==> src/rtl/fetch_unit.sv <==
// Instruction fetch stage: owns the PC, captures {instr, pc, pc+4} into a small FIFO
// and presents the head to decode over valid/ready; redirects flush and reload the PC.
module fetch_unit #(
   parameter logic [31:0] RESET_PC = 32'h0000_0000,
   parameter int          DEPTH    = 2
) (
   input  logic        clk,
   input  logic        reset,
   output logic [31:0] imem_addr,
   input  logic [31:0] imem_data,
   input  logic        redirect_valid,
   input  logic [31:0] redirect_pc,
   output logic        out_valid,
   input  logic        out_ready,
   output logic [31:0] out_instr,
   output logic [31:0] out_pc,
   output logic [31:0] out_pc_plus4,
   output logic        halted
);

   localparam int          AW         = (DEPTH > 1) ? $clog2(DEPTH) : 1;
   localparam logic [AW:0] FULL_COUNT = (AW+1)'(DEPTH);

   localparam logic [0:0] ST_RUN  = 1'b0;
   localparam logic [0:0] ST_HALT = 1'b1;

   logic [0:0]    state;
   logic [31:0]   pc;
   logic [AW:0]   count;
   logic [AW-1:0] wr_ptr;
   logic [AW-1:0] rd_ptr;
   logic [31:0]   instr_q [DEPTH];
   logic [31:0]   pc_q    [DEPTH];
   logic [31:0]   pc4_q   [DEPTH];

   logic push;
   logic pop;
   logic do_redirect;

   // A redirect blocks the head even in HALT so decode never sees a stale entry that cycle.
   assign do_redirect = redirect_valid && (state == ST_RUN);
   assign out_valid   = (count != '0) && !redirect_valid;
   assign pop         = out_valid && out_ready;
   assign push        = (state == ST_RUN) && !redirect_valid && ((count < FULL_COUNT) || pop);

   assign imem_addr    = pc;
   assign out_instr    = instr_q[rd_ptr];
   assign out_pc       = pc_q[rd_ptr];
   assign out_pc_plus4 = pc4_q[rd_ptr];
   assign halted       = (state == ST_HALT);

   // The link address is stored rather than added at the head so it reads zero out of reset.
   always_ff @(posedge clk) begin
      if (reset) begin
         state  <= ST_RUN;
         pc     <= RESET_PC;
         count  <= '0;
         wr_ptr <= '0;
         rd_ptr <= '0;
         for (int i = 0; i < DEPTH; i++) begin
            instr_q[i] <= '0;
            pc_q[i]    <= '0;
            pc4_q[i]   <= '0;
         end
      end else if (do_redirect) begin
         count  <= '0;
         wr_ptr <= '0;
         rd_ptr <= '0;
         pc     <= {redirect_pc[31:2], 2'b00};
         if (redirect_pc[1:0] != 2'b00) begin
            state <= ST_HALT;
         end
      end else begin
         if (push) begin
            instr_q[wr_ptr] <= imem_data;
            pc_q[wr_ptr]    <= pc;
            pc4_q[wr_ptr]   <= pc + 32'd4;
            wr_ptr          <= wr_ptr + AW'(1);
            pc              <= pc + 32'd4;
         end
         if (pop) begin
            rd_ptr <= rd_ptr + AW'(1);
         end
         case ({push, pop})
            2'b10:   count <= count + (AW+1)'(1);
            2'b01:   count <= count - (AW+1)'(1);
            default: count <= count;
         endcase
      end
   end

endmodule

==> config.mk <==
export PLATFORM = ihp-sg13g2
export DESIGN_NAME = fetch_unit
export DESIGN_NICKNAME = d
export VERILOG_FILES = /design/src/rtl/fetch_unit.sv
export SDC_FILE = /design/constraint.sdc
export NUM_CORES = 1
export LEC_CHECK = 0
export BUFFER_PORTS_ARGS = -buffer_cell sg13g2_buf_1
export CORE_UTILIZATION = 30
export CTS_CLUSTER_DIAMETER = 30
export CTS_CLUSTER_SIZE = 8
export DETAILED_ROUTE_END_ITERATION = 8
export PLACE_DENSITY = 0.49
export SKIP_LAST_GASP = 1
export SLEW_MARGIN = 20
export SYNTH_ARGS = -nofsm -noshare
export SYNTH_HDL_FRONTEND = slang
export SYNTH_SLANG_ARGS = --single-unit
==> constraint.sdc <==
create_clock -name clk -period 3.7 [get_ports clk]
set_input_delay 0.185 -clock clk [delete_from_list [all_inputs] [get_ports clk]]
set_output_delay 0.185 -clock clk [all_outputs]
set_load 0.02 [all_outputs]
==> key figures, run 1 <==
Status
  – Status: complete, but fails checks
  – Failing checks: fanout limit

STA
  – Fin crit period: 2074 ps
  – Period utilization: 0.5605
  – Worst Skew: 9.349 ps
  – Worst Tran Pin Value: 538.5 ps
  – Fmax: 0.4822 GHz
  – Final Setup Violations: 0
  – Max-fanout violation count: 1
  – RSZ-0062 raised after global routing: false
  – Final hold violation count: 0
  – Slew headroom: 0.7853
  – Final TNS setup: 0 ps
  – Final Max Tran Viols: 0

Worst hold path
  – HP Start: redirect_pc[23]
  – Worst hold path class: in2reg
  – Hold path cells: 3
  – Hold EP: imem_addr[23]

Final layout
  – Ant diodes: 0
  – Layout cell share with drive strength beyond 1: 0.08284
  – Multi-input logic area: between 6000 and 7000 um2
  – # nets final: 1685
  – Sequential cell area: approximately 11000 um2
  – Filler cell count: 3798
  – Most common cell after layout, fill and taps aside: buf_1
  – Most frequent cells in the layout: 295 x buf_1, 220 x dfrbpq_1, 220 x tiehi
  – Synth-to-layout area growth: 46.26%

Routing
  – DR pass1 iterations: 4
  – Residual DRC count: 0
  – WL final: approximately 47000 um
  – DRT antenna net count: 0
  – Avg WL per Cell: 28.10 um
  – Via count: 8924
  – Initial DRC Count: 383
  – DR vias/cell: 5.318

Run
  – Max-cap check violation count: 0

Die
  – Core ar.: 63110 um2
  – Die ar.: 83150 um2
  – # rows: 66
  – Die Ht: ~290 um
  – # IOs: 198
  – Initial Utilization: 0.3051
  – DIE WIDTH: 288.4 um
  – # Taps: 0

Synthesis
  – Top_reg_cell synth: dfrbpq_1
  – Dominant cells by area after synthesis: dfrbpq_1 56%, mux2_1 9.2%, a22oi_1 8.3%
  – Synth Area per Inst: 18.06 um2
  – Post-Syn Area: 19260 um2
  – Distinct cell type count after synthesis: 35
  – Synth top area share: 0.5599
  – Largest area contributor in the synthesized netlist: dfrbpq_1
  – Number of synthesis warnings: 1
  – Post-Synthesis Cells: 1066
  – Sequential cell area fraction in the yosys report: 0.5599
  – Post-synthesis register bit count: 220

CTS
  – Clk root buf: buf_8
  – Clk Latency, worst-skew pair: 410 ps
  – Htree depth: 4
  – Total CTS buffers: 98
  – Post-CTS Setup Bufs: 0
  – Clock transition at path regs: ~20 ps
  – Clock Path Buffers: 3
  – Resize count post-CTS: 0
  – CTS tree: built
  – # clock sinks: 220
  – Cts hold-fix bufs: 42

Global routing
  – Antenna violations before repair: 0
  – Vias in the first global route: 9701
  – Largest net degree at the start of global routing: 17
  – Total Routing Usage GR: 0.07408
  – First-pass GRT wire length: about 71000 um
  – GR Overflow Total: 0

Worst setup path
  – Req. time, crit path: 3510 ps
  – RR Endpoint: pc_q[1][14]
  – Worst-path maximum fanout: 8
  – CP arrival: 1890 ps
  – Reg-to-Reg Start: count[1]
  – Critical path capture point type: primary output
  – Register-to-Register Path Depth: 8
  – Worst R2R Setup Slack: 1800 ps
  – CP Class: reg2out
  – Setup crit start kind: register

Placement
  – Port Buf Inserts: 191
  – Post-DP HPWL: 35960 um
  – Global placement routability congestion: 0.5140

Pwr
  – Maximum VDD drop: between 7000 and 8000 uV
  – Pwr Total: 0.009591 W
  – Leak: 2387 nW
  – Pwr per Cell Area: 340.5 nW/um2
[worst max-delay path: stages, from the launching register on]
cell and delay (ps):
dfrbpq_1 310, buf_1 300, buf_2 230, buf_1 280, mux2_1 240, buf_1 130
[flip-flops by register name, summed over array words and instances, names as in the netlist, named ones only]
name       count
instr_q       64
pc4_q         60
pc_q          60
imem_addr     30
count          2
halted         1
rd_ptr         1
wr_ptr         1
[worst max path at each step]
stage / to / slack (ps) / cells after the start
floorplan: imem_addr[30] / 2280 / 8
global placement: pc_q[1][14] / 1830 / 9
detailed placement: pc4_q[0][11] / 1780 / 9
CTS: out_pc_plus4[20] / 1540 / 5
global route: out_pc_plus4[20] / 1460 / 5
finish: out_pc_plus4[20] / 1630 / 5
[cell type report]
| type | instances | share of cell area |
|---|---|---|
| Clock buffer | 113 | 0.1812 |
| Clock inverter | 48 | 0.01063 |
| Inverter | 136 | 0.02628 |
| Multi-Input combinational cell | 595 | 0.2391 |
| Sequential cell | 220 | 0.3827 |
| Tie cell | 226 | 0.05824 |
| Timing Repair Buffer | 340 | 0.1018 |
[logic make-up (layout without fill, tap and decap cells)]
logic type	after synthesis	count (layout)	synth area share
AOI/OAI and AO/OA	272	272	0.1444
other	2	226	0.0007540
and+or+nand+nor	195	195	0.09020
DFF	220	220	0.5599
muxes	98	98	0.09237
buffers and inverters	249	637	0.08982
xor gates and xnor gates	30	30	0.02262
[synthesized netlist by cell type (5+ instances only)]
master and n:
dfrbpq_1 220, a22oi_1 147, inv_1 136, mux2_1 98, o21ai_1 85, nand2_1 82, buf_2 58, buf_1 50
a21oi_1 29, xnor2_1 18, nor2_1 17, and2_1 13, xor2_1 12, nand3_1 11, nand4_1 11, nor4_1 10
or2_1 10, nor3_1 9, and4_1 7, a221oi_1 6, a21o_1 5, nor2b_1 5
[power breakdown]
group          internal, W  switching (W)
Combinational     0.000146       0.000260
Clock              0.00444        0.00137
Sequential         0.00333      0.0000422
[per-stage QoR]
| stage | hold WS, ps | instances | util | instance area [um2] | worst slack [ps] |
|---|---|---|---|---|---|
| 6_report | 15.42 | 1678 | 0.4463 | 28160 | 1626 |
| 5_1_grt | 3.474 | 1678 | 0.4463 | 28160 | 1458 |
| 4_1_cts | 0.7553 | 1676 | 0.4458 | 28130 | 1542 |
| 3_5_place_dp | 275.7 | 1473 | 0.3493 | 22040 | 1781 |
| 3_3_place_gp | 271.8 | 1473 | 0.3493 | 22040 | 1835 |
| 2_1_floorplan | 262.3 | 1290 | - | 20880 | 2279 |
[per-layer routing]
layer   up-vias  routed length (um)  global-route usage
Metal3       89               22310              0.1278
Metal2     4056               24320              0.1725
Metal1     4779                   -                   -
Metal4        0                 528                   0
Metal5        -                   0                   0
Note: power is estimated with default switching activity, not from simulation.
==> run 2, diff against run 1 <==
Settings changed: ABC_AREA from default to 1, PLACE_DENSITY 0.49 to 0.51.
Clock period 3.7 ns to 1.8 ns, I/O delays scaled along.
==> key figures, run 2 <==
Status
  – Status: complete, but fails checks
  – Failing checks: fanout limit, setup timing

Global routing
  – Antenna violations before repair: 0
  – Total Routing Usage GR: 0.07311
  – First-pass GRT wire length: ~70000 um
  – Largest net degree at the start of global routing: 17
  – Vias in the first global route: 10277
  – GR Overflow Total: 0

Synthesis
  – Synth Area per Inst: 15.75 um2
  – Post-Synthesis Cells: 1198
  – Post-synthesis register bit count: 220
  – Largest family of logic cells by synthesized area: compound AO/OA/AOI/OAI gates
  – Synth top area share: 0.5711
  – Xor/xnor share of the synthesized area: 0.01461
  – Count leader, synth: nand2_1
  – Post-synthesis mux area share: 0.01923
  – Top_reg_cell synth: dfrbpq_1
  – Post-Syn Area: 18870 um2
  – Most frequent cells after synthesis: 293 x nand2_1, 260 x o21ai_1, 220 x dfrbpq_1
  – Dominant cells by area after synthesis: dfrbpq_1 57%, o21ai_1 12%, nand2_1 11%
  – Largest area contributor in the synthesized netlist: dfrbpq_1
  – Compound-gate portion of the synthesized area: 0.1637
  – Simple-gate share of the synthesized area: 0.1370
  – Distinct cell type count after synthesis: 28
  – Sequential cell area fraction in the yosys report: 0.5711
  – Number of synthesis warnings: 1

Pwr
  – Leak: between 2000 and 2500 nW
  – Pint: roughly 0.015 W
  – Sw frac: 0.1745
  – Comb power frac: 0.046
  – Register share of total power: 0.377
  – Maximum VDD drop: 9360 uV
  – Sw power: 0.003193 W
  – Clock power share: 0.578
  – Pwr Total: 0.01830 W
  – Pwr per Cell Area: 644.4 nW/um2

STA
  – RSZ-0062 raised after global routing: true
  – Final hold violation count: 0
  – Max-fanout violation count: 1
  – Worst Tran Pin Value: between 200 and 300 ps
  – Fin crit period: approximately 2300 ps
  – Slew headroom: 0.8808
  – Final Max Tran Viols: 0
  – Worst Skew: about 10 ps
  – Period utilization: 1.275
  – Fmax: 0.4358 GHz
  – Final Setup Violations: 36
  – Worst setup margin: -494.4 ps

Die
  – Die ar.: 81690 um2
  – DIE WIDTH: 285.8 um
  – # Taps: 0
  – # IOs: 198
  – # rows: 65
  – Initial Utilization: 0.3066
  – Die Ht: 285.8 um
  – Core ar.: 61560 um2

Routing
  – Initial DRC Count: about 420
  – DR vias/cell: 4.887
  – DRT antenna net count: 0
  – Residual DRC count: 0
  – WL final: roughly 45000 um
  – DR pass1 iterations: 5
  – Via count: 9325
  – Avg WL per Cell: 23.73 um

CTS
  – Clk root buf: buf_8
  – CTS tree: built
  – Total CTS buffers: 94
  – # clock sinks: 220
  – Clock transition at path regs: approximately 20 ps
  – Clock Path Buffers: 3
  – Htree depth: 4
  – Clk Latency, worst-skew pair: approximately 400 ps

Worst hold path
  – Worst hold path class: in2reg

Worst setup path
  – Worst setup endpoint: pc4_q[0][31]
  – CP arrival: 2560 ps
  – CP Depth: 19
  – Critical-path cell list: nand2_2, nor3_2, nand4_1, nor3_2, buf_1, nand4_1, buf_4, nor3_2, nand4_1, buf_2, nor3_2, nand4_1, buf_4, nor3_2, buf_8, nand4_1, nand2_2, nand2_1, o21ai_1
  – WP buf/inv: 5
  – Worst-path maximum fanout: 6
  – Worst R2R Setup Slack: -490 ps
  – CP max-delay cell: dfrbpq_2
  – Register-to-Register Path Depth: 19
  – Reg-to-Reg Start: imem_addr[3]
  – Critical path capture point type: register
  – RR Endpoint: pc4_q[0][31]
  – Setup crit start kind: register
  – Crit path from: imem_addr[3]
  – Family with the most delay on the worst path: simple AND/OR/NAND/NOR gates
  – Req. time, crit path: 2060 ps
  – Crit-path max cell delay: approximately 180 ps
  – CP Class: reg2reg

Final layout
  – # nets final: 1923
  – Filler cell count: 3707
  – Largest regs: instr_q: 64 flops, pc4_q: 60 flops, pc_q: 60 flops
  – Design area: 28400 um2
  – Largest register FFs: 64
  – Sequential cell area: 10780 um2
  – Register name with the most flops: instr_q
  – Post-layout util: 0.4613
  – Most frequent cells in the layout: 320 x buf_1, 287 x nand2_1, 260 x o21ai_1
  – Most common cell after layout, fill and taps aside: buf_1
  – Layout cell share with drive strength beyond 1: 0.1038
  – Synth-to-layout area growth: 50.48%
  – Multi-input logic area: 6385 um2
  – Ant diodes: 0

Placement
  – Port Buf Inserts: 191
  – Global placement routability congestion: around 0.53
  – Post-DP HPWL: ~34000 um
  – Area post-placement: 22300 um2

Run
  – Max-cap check violation count: 0
## run 2: changes by cell type after synthesis, sizes merged, moves of 11 or more
cell | previous run | this run
nand2 | 83 | 296
a22oi | 147 | 28
o21ai | 85 | 260
buf | 113 | 83
mux2 | 98 | 20
inv | 136 | 182
xor2 | 12 | 1
nor4 | 11 | 0
## run 2: area by class of cell
class / instances / area share
clock inverters: 49 / 0.01092
inverters: 182 / 0.03539
tie cells: 226 / 0.05775
multi-input cells: 711 / 0.2248
repair buffers: 420 / 0.1347
flip-flops and latches: 220 / 0.3797
clock buffers: 100 / 0.1566
## run 2: kinds of logic (layout without fill, tap and decap cells)
kind of cell / count (synthesis) / in the layout
XOR/XNOR: 19 / 19
other: 2 / 226
buffers and inverters: 265 / 751
AND/OR/NAND/NOR: 341 / 341
multiplexers: 20 / 20
AO/OA/AOI/OAI: 331 / 331
flip-flops: 220 / 220
## run 2: routing by layer
layer	GRT usage	vias to the layer above	wire length (um)
Metal5	0	-	0
Metal4	0.001992	0	918
Metal3	0.1267	102	21290
Metal2	0.1672	4075	23080
Metal1	-	5148	-
## run 2: what timing repair did
action,CTS,global route
hold buffers,67,0
resized for setup,5,22
setup buffers,41,12
pin swaps,2,14
hold endpoints to repair,97,0
endpoints found under the setup margin,33,75
## run 2: tightest hold or removal path, delay by kind of cell
kind                   cells  cell delay [ps]
buffers and inverters      1              100
AND/OR/NAND/NOR            1               40
AO/OA/AOI/OAI              2              180
## run 2: metrics by stage
step	worst slack (ps)	hold slack, ps	TNS [ps]	instances
6_report	-494.4	45.97	-12520	1908
4_1_cts	-417.6	21.09	-15280	1929
2_1_floorplan	-576.0	189.4	-12990	1422
3_3_place_gp	-436.1	269.8	-9156	1675
5_1_grt	-731.1	44.71	-21830	1908
3_5_place_dp	-437.3	267.9	-9496	1675
## run 2: worst min path at each step
| stage | cells past startpoint | endpoint | start | slack (ps) |
|---|---|---|---|---|
| after detailed placement | 3 | instr_q[0][4] | imem_data[4] | 270 |
| after floorplan | 2 | instr_q[0][0] | imem_data[0] | 190 |
| after global routing | 4 | rd_ptr | redirect_valid | 40 |
| after CTS | 4 | rd_ptr | redirect_valid | 20 |
| after global placement | 3 | instr_q[0][11] | imem_data[11] | 270 |
| final | 4 | register | redirect_valid | 50 |
## run 2: power groups by stage
stage	clock (W)	sequential [W]	combinational, W
after floorplan	0	0.00695	0.000436
after global placement	0	0.00694	0.000744
after detailed placement	0	0.00694	0.000743
after CTS	0.0107	0.00689	0.000839
after global routing	0.0109	0.00691	0.000939
final	0.0106	0.00689	0.000835
==> run 3, diff against run 2 <==
Settings changed: CORE_UTILIZATION 30 to 51, PLACE_DENSITY 0.51 to 0.8.
==> key figures, run 3 (synthesis gave the netlist of run 2 again) <==
STA
  – Final Max Tran Viols: 0
  – Period utilization: 1.319
  – Worst Skew: 14.60 ps
  – Final Setup Violations: 36
  – Max-fanout violation count: 1
  – Worst setup margin: -573.7 ps
  – Final hold violation count: 0
  – Hold_ws: 34.05 ps
  – Worst Tran Pin Value: roughly 270 ps
  – Fmax: 0.4213 GHz
  – RSZ-0062 raised after global routing: true
  – Fin crit period: between 2000 and 2500 ps
  – Slew headroom: 0.8927
  – Final TNS setup: -14260 ps

Worst setup path
  – CP arrival: 2620 ps
  – RR Endpoint: pc4_q[0][26]
  – Reg-to-Reg Start: imem_addr[3]
  – Worst R2R Setup Slack: -570 ps
  – WP buf/inv: 6
  – Req. time, crit path: roughly 2000 ps
  – Worst-path maximum fanout: 3
  – Critical path capture point type: register
  – Family with the most delay on the worst path: simple AND/OR/NAND/NOR gates
  – CP max-delay cell: dfrbpq_2
  – Register-to-Register Path Depth: 19
  – Critical-path cell list: nand2_2, nor3_2, nand4_1, nor3_2, nand4_1, buf_4, nor3_2, nand4_1, buf_2, nor3_2, nand4_1, buf_2, buf_2, buf_8, inv_4, nand3_1, a21oi_2, nand2_2, o21ai_1
  – Crit-path max cell delay: around 190 ps
  – CP Class: reg2reg
  – Setup crit start kind: register

Global routing
  – Vias in the first global route: 10251
  – Total Routing Usage GR: 0.1198
  – First-pass GRT wire length: between 70000 and 80000 um
  – Antenna violations before repair: 0
  – Largest net degree at the start of global routing: 17
  – GR Overflow Total: 0

Die
  – Die Ht: about 230 um
  – # Taps: 0
  – Die ar.: 51700 um2
  – DIE WIDTH: between 200 and 250 um
  – Initial Utilization: 0.5201
  – # rows: 50
  – Core ar.: 36290 um2
  – # IOs: approximately 200

CTS
  – Clk root buf: buf_8
  – Total CTS buffers: 80
  – CTS tree: built
  – Htree depth: 4
  – Clk Latency, worst-skew pair: 390 ps
  – Clock Path Buffers: 3
  – # clock sinks: 220
  – Clock transition at path regs: 20 ps

Pwr
  – Leak: 798.5 nW
  – Pwr per Cell Area: a little over 600 nW/um2
  – Maximum VDD drop: ~19000 uV

Placement
  – Post-DP HPWL: 31410 um
  – Global placement routability congestion: 0.5381
  – Port Buf Inserts: roughly 190

Final layout
  – Layout cell share with drive strength beyond 1: 0.09246
  – Synth-to-layout area growth: 46.02%
  – Filler cell count: 1397
  – Largest register FFs: 64
  – Ant diodes: 0
  – Most frequent cells in the layout: 322 x buf_1, 284 x nand2_1, 260 x o21ai_1
  – Most common cell after layout, fill and taps aside: buf_1
  – # nets final: 1898
  – Register name with the most flops: instr_q
  – Largest regs: instr_q: 64 flops, pc4_q: 60 flops, pc_q: 60 flops

Worst hold path
  – HP Start: reset
  – Hold path cells: 4
  – Worst hold path class: in2reg
  – Hold EP: wr_ptr

Routing
  – WL final: 46910 um
  – DRT antenna net count: 0
  – Residual DRC count: 0
  – DR vias/cell: about 5.4
  – Initial DRC Count: 779
  – DR pass1 iterations: 7
  – Avg WL per Cell: 25.07 um
  – Via count: 10167

Status
  – Status: complete, but fails checks
  – Failing checks: fanout limit, setup timing

Run
  – Max-cap check violation count: 0
==> run 3: changes by cell type in the layout (fill, tap and decap cells not counted), sizes merged <==
cell | before | now
buf | 453 | 430
inv | 231 | 219
dlygate4sd3 | 67 | 65
==> run 3: worst max path at each step <==
| stage | endpoint | slack (ps) | depth (start not counted) | start |
|---|---|---|---|---|
| detailed placement | imem_addr[30] | -400 | 17 | imem_addr[3] |
| CTS | imem_addr[31] | -450 | 18 | imem_addr[3] |
| floorplan | imem_addr[30] | -580 | 16 | imem_addr[2] |
| global placement | imem_addr[30] | -350 | 17 | imem_addr[3] |
| finish | pc4_q[0][26] | -570 | 19 | imem_addr[3] |
| global route | pc4_q[0][31] | -740 | 19 | imem_addr[3] |
==> run 3: layer usage <==
metal	vias to the layer above	global-route usage	wire length, um	part of all wire
Metal1	5099	-	-	-
Metal2	4617	0.3087	24630	0.52
Metal3	443	0.1750	19170	0.41
Metal4	8	0.01049	3072	0.065
Metal5	-	0	39	0.00083
==> run 3: metrics by stage <==
step	cell area, um2	instances	total power, W	setup slack (ps)	util
after global placement	22210	1668	0.007629	-352.9	0.6120
after detailed placement	22210	1669	0.007644	-397.4	0.6122
final	27560	1871	0.01691	-573.7	0.7595
after floorplan	20520	1422	0.007383	-576.0	-
after global routing	27560	1871	0.01727	-736.1	0.7595
after CTS	27410	1865	0.01688	-445.3	0.7553
==> run 3: final cells by class <==
type	instances	area, um2	area share
Clock buffer	86	3792	0.1376
Clock inverter	37	263.1	0.009546
Inverter	182	1005	0.03647
Multi-Input combinational cell	711	6398	0.2321
Sequential cell	220	10780	0.3913
Tie cell	226	1640	0.05952
Timing Repair Buffer	409	3678	0.1335
==> run 3: power by group <==
part	total, W	internal [W]	switching [W]
registers	0.00690	0.00684	0.0000604
clock network	0.00916	0.00681	0.00235
logic	0.000846	0.000283	0.000563
total	0.0169	0.0139	0.00297
==> run 3: what timing repair did <==
item                                   in CTS  in global routing
hold buffers                               65                  0
endpoints found under the hold margin      97                  0
setup endpoints to repair                  36                104
pin swaps                                   1                  5
gates resized for setup                     5                 28
gates cloned                                0                  0
setup buffers                               8                 10
==> run 3: worst reg2reg max path: cells and delay by family, from the launching register on <==
family / cells / stage delay (ps)
buf+inv: 6 / 530
compound gates: 2 / 240
flops: 1 / 190
simple gates: 11 / 1260
